<file path="config.mk">
export PLATFORM = ihp-sg13g2
export DESIGN_NAME = serial_tx
export DESIGN_NICKNAME = d
export VERILOG_FILES = /design/src/rtl/serial_tx.sv
export SDC_FILE = /design/constraint.sdc
export NUM_CORES = 1
export LEC_CHECK = 0
export BUFFER_PORTS_ARGS = -buffer_cell sg13g2_buf_4
export CORE_MARGIN = 20
export CORE_UTILIZATION = 51
export DETAILED_ROUTE_END_ITERATION = 10
export PLACE_DENSITY_LB_ADDON = 0.25
export SLEW_MARGIN = 20
export SYNTH_ARGS = -nofsm -noshare
export SYNTH_HDL_FRONTEND = slang
export SYNTH_SLANG_ARGS = --single-unit
</file>
<file path="constraint.sdc">
create_clock -name clk -period 1.2 [get_ports clk]
set_input_delay 0.18 -clock clk [delete_from_list [all_inputs] [get_ports clk]]
set_output_delay 0.18 -clock clk [all_outputs]
set_load 0.1 [all_outputs]
</file>
<file path="src/rtl/serial_tx.sv">
// 8-bit UART transmitter (8N1). Define SERIAL_TX_PARITY_EN to add an even-parity
// bit between the data bits and the stop bit.
module serial_tx #(
   parameter int CLK_HZ = 100000000,
   parameter int BAUD   = 115200
) (
   input  logic       clk,
   input  logic       nrst,
   input  logic [7:0] i_data,
   input  logic       i_valid,
   output logic       i_ready,
   output logic       uart_rxd_out,
   output logic       o_busy
);

   localparam int CLKS_PER_BIT = CLK_HZ / BAUD;
   localparam int CNT_W        = (CLKS_PER_BIT > 2) ? $clog2(CLKS_PER_BIT) : 1;
   localparam logic [CNT_W-1:0] CNT_MAX = CNT_W'(CLKS_PER_BIT - 1);

   if (CLKS_PER_BIT < 2) begin : g_bad_baud
      $error("serial_tx: CLK_HZ/BAUD must be at least 2");
   end

   typedef enum logic [2:0] {
      IDLE,
      START,
      DATA,
`ifdef SERIAL_TX_PARITY_EN
      PARITY,
`endif
      STOP
   } state_e;

   state_e           state_q, state_d;
   logic [CNT_W-1:0] cnt_q, cnt_d;
   logic [2:0]       idx_q, idx_d;
   logic [7:0]       shift_q, shift_d;
   logic             line_q, line_d;
   logic             rdy_en_q;
   logic             bit_done;
`ifdef SERIAL_TX_PARITY_EN
   logic             parity_q, parity_d;
`endif

   // rdy_en_q keeps i_ready low during reset and releases it on the first edge after.
   assign i_ready      = rdy_en_q && (state_q == IDLE);
   assign o_busy       = (state_q != IDLE);
   assign uart_rxd_out = line_q;
   assign bit_done     = (cnt_q == CNT_MAX);

   // NOTE: every signal gets a default before the case so no path can infer a latch.
   always_comb begin
      state_d  = state_q;
      cnt_d    = cnt_q;
      idx_d    = idx_q;
      shift_d  = shift_q;
`ifdef SERIAL_TX_PARITY_EN
      parity_d = parity_q;
`endif

      if (state_q != IDLE) begin
         cnt_d = bit_done ? '0 : cnt_q + 1'b1;
      end

      case (state_q)
         IDLE: begin
            if (i_valid && i_ready) begin
               state_d  = START;
               shift_d  = i_data;
               cnt_d    = '0;
               idx_d    = '0;
`ifdef SERIAL_TX_PARITY_EN
               parity_d = ^i_data;
`endif
            end
         end
         START: begin
            if (bit_done) state_d = DATA;
         end
         DATA: begin
            if (bit_done) begin
               shift_d = shift_q >> 1;
               idx_d   = idx_q + 3'd1;
               if (idx_q == 3'd7) begin
`ifdef SERIAL_TX_PARITY_EN
                  state_d = PARITY;
`else
                  state_d = STOP;
`endif
               end
            end
         end
`ifdef SERIAL_TX_PARITY_EN
         PARITY: begin
            if (bit_done) state_d = STOP;
         end
`endif
         STOP: begin
            if (bit_done) state_d = IDLE;
         end
         default: state_d = IDLE;
      endcase

      // Line level is decoded from the next state so the output flop changes with the state.
      case (state_d)
         START:   line_d = 1'b0;
         DATA:    line_d = shift_d[0];
`ifdef SERIAL_TX_PARITY_EN
         PARITY:  line_d = parity_d;
`endif
         default: line_d = 1'b1;
      endcase
   end

   // NOTE: sequential state uses non-blocking assignments so all flops update together.
   always_ff @(posedge clk or negedge nrst) begin
      if (!nrst) begin
         state_q  <= IDLE;
         cnt_q    <= '0;
         idx_q    <= '0;
         shift_q  <= '0;
         line_q   <= 1'b1;
         rdy_en_q <= 1'b0;
`ifdef SERIAL_TX_PARITY_EN
         parity_q <= 1'b0;
`endif
      end else begin
         state_q  <= state_d;
         cnt_q    <= cnt_d;
         idx_q    <= idx_d;
         shift_q  <= shift_d;
         line_q   <= line_d;
         rdy_en_q <= 1'b1;
`ifdef SERIAL_TX_PARITY_EN
         parity_q <= parity_d;
`endif
      end
   end

endmodule

</file>
# Word-level counts from Yosys, hierarchy flattened

Index checks and enable logic that the tools add are counted.

Word-level logic and storage cells: 41
Register bits after elaboration: 26
Output and inout bits: 3

Muxes and demuxes: 17
Equal/unequal tests: 9
Add/subtract/negate cells: 2
Reductions and logical operators: 6

Operators with widths:

| kind                                                   | number |
|---|---|
| two-way mux 10 bit                                     | 4 |
| two-way mux 3 bit                                      | 7 |
| two-way mux 8 bit                                      | 2 |
| one-hot mux 8 bit (2 select lines)                     | 1 |
| one-hot mux 3 bit (4 select lines)                     | 1 |
| adder 10 x 1 -> 10 bit (second input constant)         | 1 |
| == test 10 bit (second input constant)                 | 1 |
| == test 3 x 2 -> 1 bit (second input constant)         | 3 |
| == test 3 x 1 -> 1 bit (second input constant)         | 2 |
| one-hot mux 3 bit (2 select lines)                     | 1 |
| adder 3 x 1 -> 3 bit (second input constant)           | 1 |
| == test 3 bit (second input constant)                  | 1 |
| logical NOT 3 bit                                      | 1 |
| AND reduction 3 bit                                    | 1 |
| nonzero test 3 bit                                     | 1 |
| logical AND 1 bit                                      | 2 |
| inequality test 2 x 1 -> 1 bit (second input constant) | 1 |
| inequality test 2 bit (second input constant)          | 1 |
| one-hot mux 1 bit (2 select lines)                     | 1 |
| nonzero test 2 bit                                     | 1 |

# Logic depth before layout (Yosys ltp)

Gate-level depths: netlist of the first run.

Depth after elaboration: 7
Mapped depth: 7

# Least setup slack after synthesis of the first run

OpenSTA, ideal clock, no wires.

Path type: register -> output
Start point: register state_q[1]
End point: output port i_ready
Data arrival time: 1.216 ns
Cell stages (with the launch flop): 4
Slack: -0.196 ns
Cells stage by stage: dfrbpq_1 or2_1 buf_2 nor2_1

Cells in the longest elaborated chain, start to end: 2

Ends and longest elaborated chain:

| element                  | RTL line | RTL |
|---|---|---|
| start: declaration       | 34       | `state_e state_q, state_d;` |
| start signal: assignment | 128      | `state_q <= state_d;` |
| logical NOT 3 bit        | 46       | `assign i_ready = rdy_en_q && (state_q == IDLE);` |
| logical AND 1 bit        | 46       |  |
| end: declaration         | 11       | `output logic i_ready,` |

Every way passes these cells.

# Worst setup path in the final report of the first run

Start point: register cnt_q[4]
End point: register shift_q[4]

Cells in the longest elaborated chain, start to end: 3

Ends and longest elaborated chain:

| element                         | RTL line | RTL |
|---|---|---|
| start: declaration              | 35       | `logic [CNT_W-1:0] cnt_q, cnt_d;` |
| start signal: assignment        | 129      | `cnt_q <= cnt_d;` |
| == test 10 bit                  | 49       | `assign bit_done = (cnt_q == CNT_MAX);` |
| inequality test 2 bit (no line) | -        |  |
| AND reduction 3 bit (no line)   | -        |  |
| end signal: assignment          | 131      | `shift_q <= shift_d;` |
| end: declaration                | 37       | `logic [7:0] shift_q, shift_d;` |

Every way passes these cells.
A chain may end at the register's enable or synchronous reset.

==> results of run 1 <==
==> how the worst max path moves through the flow <==
stage | from | endpoint | slack, ns | depth (start not counted)
detailed placement | cnt_q[0] | idx_q[2] | 0.05 | 6
floorplan | state_q[1] | cnt_q[9] | 0.05 | 6
global route | cnt_q[4] | idx_q[2] | -0.006 | 6
finish | cnt_q[4] | shift_q[4] | 0.08 | 6
CTS | cnt_q[0] | idx_q[2] | 0.009 | 6
global placement | cnt_q[0] | idx_q[2] | 0.11 | 6
==> placed cells by master (no fill, tap or decap), types with 2 or more instances in the layout <==
master and instances:
a21o_1 2, xor2_1 5, buf_4 13, nand2_1 5, buf_1 18, inv_1 15
dfrbpq_1 23, a22oi_1 7, dfrbpq_2 2, a21oi_1 4, or2_1 3, xnor2_1 7
o21ai_1 10, buf_2 7, and2_1 4, nand4_1 3, nand2b_1 3, nand3_1 5
nor3_1 3, nor2_1 18
==> state kept, by name (all words and copies together), names as in the netlist <==
register and flops:
rdy_en_q 1, shift_q 8, state_q 2, uart_rxd_out 1
cnt_q 10, idx_q 3
==> metal layers <==
metal	GRT usage [%]	share of wire, %	vias to the layer above
Metal3	7.57	46	10
Metal5	0	0	-
Metal2	11.4	51	385
Metal1	-	-	514
Metal4	0	2.7	0
==> final cells by class <==
class	count	area (um^2)
tie	1	7.26
clock inverter	3	16.3
clock buffer	5	45.4
inverter	12	65.3
multi-input combinational	86	869
sequential	25	1230
timing repair buffer	33	337
fill	203	1410
==> kinds of logic after synthesis <==
group	count (synthesis)	share of synthesized area [%]
AO/OA/AOI/OAI	23	10.2
XOR/XNOR	12	7.77
buffers and inverters	17	6.40
flip-flops	25	54.7
multiplexers	2	1.70
other	1	0.324
AND/OR/NAND/NOR	49	18.9
==> synthesized netlist by cell type <==
master / number
dfrbpq_1: 25
nor2_1: 19
inv_1: 12
o21ai_1: 10
a22oi_1: 7
xnor2_1: 7
nand2_1: 5
nand3_1: 5
xor2_1: 5
a21oi_1: 4
and2_1: 4
nand2b_1: 3
nand4_1: 3
nor3_1: 3
or2_1: 3
a21o_1: 2
buf_8: 2
and3_1: 1
buf_1: 1
buf_2: 1
buf_4: 1
mux2_1: 1
mux2_2: 1
nor2b_1: 1
nor4_2: 1
or2_2: 1
tiehi: 1
==> repair_timing <==
| action | 4_1_cts | 5_1_grt |
|---|---|---|
| endpoints found under the setup margin | 0 | 11 |
| setup buffers | 0 | 3 |
| gates resized for setup | 0 | 2 |
| endpoints found under the hold margin | 0 | 0 |
==> worst register-to-register path: cells and delay by family (launching register included) <==
kind / cells / stage delay, ns
buffers and inverters: 1 / 0.13
DFF: 1 / 0.21
AOI/OAI and AO/OA: 2 / 0.12
and+or+nand+nor: 3 / 0.53
==> stage by stage <==
stage | total power, uW | TNS, ns | hold WS (ns)
floorplan | 1080 | 0 | 0.276
global placement | 1110 | 0 | 0.288
detailed placement | 1110 | 0 | 0.295
CTS | 1360 | 0 | 0.129
global route | 1390 | -0.00700 | 0.135
finish | 1350 | 0 | 0.137
==> report_power, final <==
part	switching, uW	internal [uW]
registers	0.428	1050
clock network	174	91.4
logic	15.6	17.6
total	190	1160
==> impl_results.md, run 1 <==
* Clk_skew at approximately 0.0056 ns
* Initial DRC Count at 49
* P_leak at about 0.10 uW
* Clock Latency Late Sink at ~0.20 ns
* Pre-CTS WS at just over 0.05 ns
* Routed via count at 909
* Overall global routing resource usage at 4.63%
* Final Cycle Share at 93.4%
* First-pass DRT Iterations at 4
* Final Core Density at 64.6%
* Seq cells post-synth at 25
* Post-DP HPWL at 2.53 mm
* Setup ws final at 0.0787 ns
* Req. time, crit path at roughly 1.3 ns
* Syn Nets at 140
* Die width at 106 um
* Congestion Overflow GR at 0
* WL final at 3.30 mm
* Initial antenna violation count at 0
* Synth Warn # at 1
* Peak Freq at 892 MHz
* CTS Hold Bufs at 0
* CP Class: reg -> reg
* First-pass GRT wire length at 5.69 mm
* Vias in the first global route at about 1,000
* H-tree depth at 2
* Num CTS Buffers at 5
* Die area at between 10,000 and 15,000 um^2
* Std cell rows at 16
* TAP cells at 0
* Post-synth cell types at 27
* Via/cell ratio at 5.51
* Post-DP Area at ~2500 um^2
* Dpl cells at roughly 150
* Slew HR at 91.4%
* DR WL Metal3 at 1.52 mm
* Worst Hold Depth at 3
* Antenna diodes at 0
* Min Tclk post-route at between 1 and 1.5 ns
* Mean area per synthesized cell at 17.4 um^2
* Reg2reg setup slack at 0.08 ns
* Final instance area at between 2000 and 3000 um^2
* RD Place Congestion at 0.495
* Ratio of cells with drive above 1 in the final layout at approximately 16%
* Layout area overhead at 14.7%
* CP max stage delay at 0.21 ns
* Non-filler cells in the finished layout at 165
* CTS tree: done
* Reg2reg end: shift_q[4]
* Worst-Margin Slew at 0.216 ns
* Main area contributors after synthesis: dfrbpq_1, nor2_1, xnor2_1, o21ai_1, a22oi_1
* Metal4 Wirelength at 89 um
* Hold wc startpoint: i_data[7]
* CP max FO at 6
* Slew Limit Fails at 0
* Die Ht at 106 um
* Max Root-Sink Buffers at 2
* Post-synthesis cell area at 2240 um^2
* CP max-delay cell: dfrbpq_1
* Fin. Hold Viols at 0
* Hold Path Class: in -> reg
* DRC viols at 0
* R2R Path Start: cnt_q[4]
* Reg clk slew, reported paths at 0.08 ns
* Final ANT Viol Nets at 0
* CTS sink cnt at 25
* Status: complete, no violations
* Critical Path Sink Type: flip-flop
* R2R depth at 6
* IO Pins at 14
* Core area at 3980 um^2
* Root Driver: buf_2
* Max-fanout violation count at 0
* Seq/Total Area, Yosys at between 50% and 60%
* Buffers on Ports at 13
* Synth area leader: dfrbpq_1
* Critical path, cell by cell: or2_1 -> nor4_2 -> and2_1 -> buf_2 -> a22oi_1 -> o21ai_1
* WL Metal2 at 1.69 mm
* Worst path buffer plus inverter count at 1
* Largest net degree at the start of global routing at 9
* Max Cap Violations at 0
* Syn Inst Count at 129
* Hold worst-path end: shift_q[7]
* Arrival @ worst endpoint at around 1.2 ns
* Crit path max-delay family: simple AND/OR/NAND/NOR gates
* Power per cell area at 526 nW/um^2
* WL per Instance at approximately 20 um
* Starting Density at 56.3%
* Final setup fails at 0
* CP Launch Type: flip-flop
* Worst IR Drop VDD at 0.00519 V
* Post-synth top area share at 54.7%
* Nets at 175
(Power assumes the default switching activity.)
==> run 2, diff against run 1 <==
BUFFER_PORTS_ARGS = not set   (was -buffer_cell sg13g2_buf_4)
CORE_UTILIZATION = 54   (was 51)
DONT_BUFFER_PORTS = 1   (was not set)
==> impl_results.md, run 2 (synthesis results as in run 1) <==
* Status: complete, no violations
* CP max-delay cell: dfrbpq_1
* Die area at 10,900 um^2
* Final Core Density at 61.6%
* CP max FO at 4
* TAP cells at 0
* Max Cap Violations at 0
* Clk_skew at between 0.004 and 0.005 ns
* Req. time, crit path at roughly 1.3 ns
* Clock Latency Late Sink at about 0.21 ns
* Worst Hold Depth at 2
* Layer with the highest usage: Metal2
* Root Driver: buf_2
* Ratio of cells with drive above 1 in the final layout at about 10%
* Worst path depth at 5
* Max FFs per register at 10
* Slew HR at 83.4%
* WL per Instance at 21.6 um
* WL final at between 3 and 4 mm
* Antenna diodes at 0
* Die width at 104 um
* Congestion Overflow GR at 0
* Final setup fails at 0
* Worst path buffer plus inverter count at 1
* Largest net degree at the start of global routing at 26
* Max Root-Sink Buffers at 2
* Std cell rows at 16
* Global routing usage on Metal2 at 11.4%
* Layout area overhead at 6.07%
* P_leak at 0.101 uW
* CTS sink cnt at 25
* Initial antenna violation count at 0
* Core area at 3860 um^2
* Pre-CTS WS at 0.0613 ns
* Worst-Margin Slew at roughly 0.42 ns
* CTS tree: done
* Worst IR Drop VDD at 0.00411 V
* Metal3 usage at 7.47%
* Peak Freq at 917 MHz
* Dpl cells at approximately 140
* Critical Path Sink Type: flip-flop
* First-pass DRT Iterations at 4
* First-pass GRT wire length at 5.34 mm
* Crit path max-delay family: simple AND/OR/NAND/NOR gates
* Via/cell ratio at ~6
* CP Class: reg -> reg
* Num CTS Buffers at 5
* RD Place Congestion at 0.492
* Max-fanout violation count at 0
* Hold Path Class: in -> reg
* Min Tclk post-route at 1.09 ns
* Fin. Hold Viols at 0
* Buffers on Ports at 0
* CTS Hold Bufs at 0
* Final ANT Viol Nets at 0
* Starting Density at 58.0%
* H-tree depth at 2
* R2R depth at 5
* DRC viols at 0
* Non-filler cells in the finished layout at 149
* Slew Limit Fails at 0
* Nets at 159
* Vias in the first global route at 929
* Largest Register: cnt_q
* IO Pins at 14
* Largest registers: cnt_q x10, shift_q x8, idx_q x3
* Commonest non-fill, non-tap cells in the layout: dfrbpq_1, nor2_1, inv_1
* Commonest non-fill, non-tap cell in the layout: dfrbpq_1
* Routed via count at just under 900
* Critical path, cell by cell: nand4_1 -> nor4_2 -> buf_1 -> mux2_2 -> o21ai_1
* CP max stage delay at around 0.23 ns
* Arrival @ worst endpoint at between 1 and 1.5 ns
* Reg clk slew, reported paths at 0.08 ns
* Final Cycle Share at 90.9%
* Global-route Metal4 utilization at 0%
* Power per cell area at 558 nW/um^2
* Initial DRC Count at 56
* Post-DP HPWL at 2.44 mm
* Setup ws final at 0.109 ns
* Die Ht at 104 um
* CP Launch Type: flip-flop
* Overall global routing resource usage at 4.58%
[run 2: changes by cell type in the layout (fill, tap and decap cells not counted)]
cell      previous run  this run
buf_4               13         0
buf_1               18        13
and2_1               4         3
and2_2               0         1
buf_2                7         8
buf_8                0         1
dfrbpq_1            23        24
dfrbpq_2             2         1
[run 2: area by class of cell]
type	count	area [um^2]
inverters	12	65.3
multi-input cells	86	871
clock buffers	5	45.4
flip-flops and latches	25	1230
repair buffers	17	145
tie cells	1	7.26
clock inverters	3	16.3
fillers	206	1480
[run 2: repair_timing]
| item | 4_1_cts | 5_1_grt |
|---|---|---|
| resized for setup | 0 | 3 |
| setup endpoints to repair | 0 | 12 |
| setup buffers | 0 | 4 |
| endpoints found under the hold margin | 0 | 0 |
[run 2: through the flow]
stage	area, um^2	setup TNS (ns)	power [uW]	hold slack (ns)
2_1_floorplan	2250	0	1080	0.276
3_3_place_gp	2280	0	1080	0.282
3_5_place_dp	2280	0	1080	0.286
4_1_cts	2340	0	1330	0.0557
5_1_grt	2380	-0.00000799	1360	0.0403
6_report	2380	0	1330	0.0632
[run 2: worst reg2reg max path: cells and delay by family (launching register included)]
kind,cells,stage delay [ns]
buffers and inverters,1,0.15
AND/OR/NAND/NOR,2,0.31
AO/OA/AOI/OAI,1,0.09
multiplexers,1,0.19
flip-flops,1,0.23
[run 2: power breakdown]
part	switching [uW]	internal [uW]
sequential	0.579	1050
combinational	1.68	0.518
clock	178	91.4
total	180	1150
[run 2: final timing paths]
| kind | start | to | slack (ns) |
|---|---|---|---|
| max | cnt_q[0] | uart_rxd_out | 0.11 |
| max in group asynchronous | nrst | shift_q[3] | 1.11 |
| min | i_data[7] | shift_q[7] | 0.06 |
| min reg2reg | shift_q[3] | shift_q[3] | 0.31 |
| max reg2reg | cnt_q[0] | uart_rxd_out | 0.11 |
| min in group asynchronous | nrst | cnt_q[4] | 0.07 |
[run 2: metal layers]
metal   wire, um  share of wire, %  vias to the layer above
Metal1         -                 -                      483
Metal2      1670                52                      394
Metal3      1510                47                       10
Metal4        43               1.3                        0
Metal5         0                 0                        -
==> run 3, diff against run 2 <==
CORE_AREA = 20 20 83 86   (was not set)
CORE_MARGIN = not set   (was 20)
CORE_UTILIZATION = not set   (was 54)
DIE_AREA = 0 0 103 106   (was not set)
REMOVE_ABC_BUFFERS = 1   (was not set)
clock period = 1.1 ns   (was 1.2 ns; I/O delays follow)
==> impl_results.md, run 3 (synthesis results as in run 1) <==
* WL final at 3.39 mm
* Buffers on Ports at 0
* Std cell rows at 16
* Min Tclk post-route at about 1.1 ns
* Max Cap Violations at 0
* Hold Path Class: in -> async
* Final setup fails at 0
* Root Driver: buf_2
* First-pass DRT Iterations at 4
* Commonest non-fill, non-tap cell in the layout: dfrbpq_1
* Worst path buffer plus inverter count at 2
* Core area at 3770 um^2
* Congestion Overflow GR at 0
* CP Class: reg -> reg
* Antenna diodes at 0
* Reg clk slew, reported paths at 0.07 ns
* Post-DP HPWL at 2.46 mm
* CTS tree: done
* Ratio of cells with drive above 1 in the final layout at 18.8%
* Final ANT Viol Nets at 0
* First-pass GRT wire length at 5.43 mm
* Setup TNS at 0 ns
* DRC viols at 0
* Clock Latency Late Sink at 0.19 ns
* Starting Density at 59.4%
* Req. time, crit path at between 1 and 1.5 ns
* H-tree depth at 2
* Fin. Hold Viols at 0
* Layout area overhead at 13.4%
* Routed via count at just over 900
* Slew HR at 83.5%
* TAP cells at 0
* Crit path max-delay family: simple AND/OR/NAND/NOR gates
* Vias in the first global route at ~940
* Peak Freq at roughly 920 MHz
* Via/cell ratio at 5.69
* Commonest non-fill, non-tap cells in the layout: dfrbpq_1, buf_1, nor2_1
* IO Pins at 14
* Die Ht at 106 um
* Critical path, cell by cell: or2_1 -> nor4_2 -> buf_2 -> buf_1 -> mux2_2 -> o21ai_1
* RD Place Congestion at 0.497
* CP max FO at 5
* Worst-Margin Slew at 0.413 ns
* CP max stage delay at 0.20 ns
* Arrival @ worst endpoint at 1.16 ns
* Num CTS Buffers at 5
* Initial antenna violation count at 0
* Initial DRC Count at 23
* Final Cycle Share at 98.7%
* WL per Instance at 21.2 um
* Die area at 10,900 um^2
* Final instance area at about 2500 um^2
* P_leak at 0.0904 uW
* CTS Hold Bufs at 0
* Largest net degree at the start of global routing at 26
* CP max-delay cell: dfrbpq_2
* Largest registers: cnt_q x10, shift_q x8, idx_q x3
* CP Launch Type: flip-flop
* Max FFs per register at 10
* Post-DP Area at 2350 um^2
* Clk_skew at approximately 0.0050 ns
* CTS sink cnt at 25
* RSZ-0062 raised after global routing: true
* Die width at slightly above 100 um
* Max Root-Sink Buffers at 2
* Nets at 170
* Max-fanout violation count at 0
* Slew Limit Fails at 0
* Largest Register: cnt_q
* Status: complete, no violations
* Power per cell area at 564 nW/um^2
* Worst IR Drop VDD at around 0.0047 V
* Critical Path Sink Type: flip-flop
* Overall global routing resource usage at 4.53%
==> run 3: cell count changes in the layout (fill, tap and decap cells not counted), moves of 2 or more <==
cell,delta
dfrbpq_1,-3
buf_1,+4
buf_2,+3
buf_8,+2
dfrbpq_2,+3
nor3_1,-2
nor2_2,+2
nor2_1,-2
buf_4,+2
nor3_2,+2
==> run 3: metrics by stage <==
stage | setup WS, ns | power, uW | util (%) | hold WS, ns | cells
floorplan | -0.639 | 1170 | - | 0.261 | 124
global placement | 0.0459 | 1180 | 62.3 | 0.264 | 143
detailed placement | -0.0391 | 1180 | 62.3 | 0.271 | 143
CTS | 0.00402 | 1440 | 65.0 | 0.0613 | 154
global route | -0.0489 | 1470 | 67.3 | 0.0414 | 160
finish | 0.0141 | 1430 | 67.3 | 0.0686 | 160
==> run 3: final timing paths <==
check                            from           end  slack (ns)  depth (start not counted)
max                          cnt_q[3]  uart_rxd_out        0.01                          6
min                              nrst      idx_q[2]        0.07                          0
max reg2reg                  cnt_q[3]  uart_rxd_out        0.01                          6
min reg2reg                shift_q[3]    shift_q[3]        0.31                          2
max in group asynchronous        nrst    state_q[0]        1.01                          0
min in group clk            i_data[7]    shift_q[7]        0.07                          2
==> run 3: area by class of cell <==
class | count | area, um^2
tie | 1 | 7.26
clock inverter | 3 | 16.3
sequential | 25 | 1230
multi-input combinational | 86 | 896
timing repair buffer | 28 | 278
clock buffer | 5 | 45.4
inverter | 12 | 65.3
fill | 184 | 1230
==> run 3: what timing repair did <==
item,CTS,global route
pin swaps,3,1
setup buffers,3,6
gates cloned,0,0
setup endpoints to repair,5,15
resized for setup,3,13
==> run 3: where the power goes <==
group | internal [uW] | total [uW] | switching, uW
clock | 99.5 | 276 | 177
sequential | 1150 | 1150 | 0.507
combinational | 1.09 | 3.59 | 2.49
==> run 3: per-layer routing <==
layer	GRT usage [%]	wire (um)	vias up
Metal5	0	0	-
Metal4	0	45	0
Metal3	7.11	1460	11
Metal2	11.7	1890	396
Metal1	-	-	503
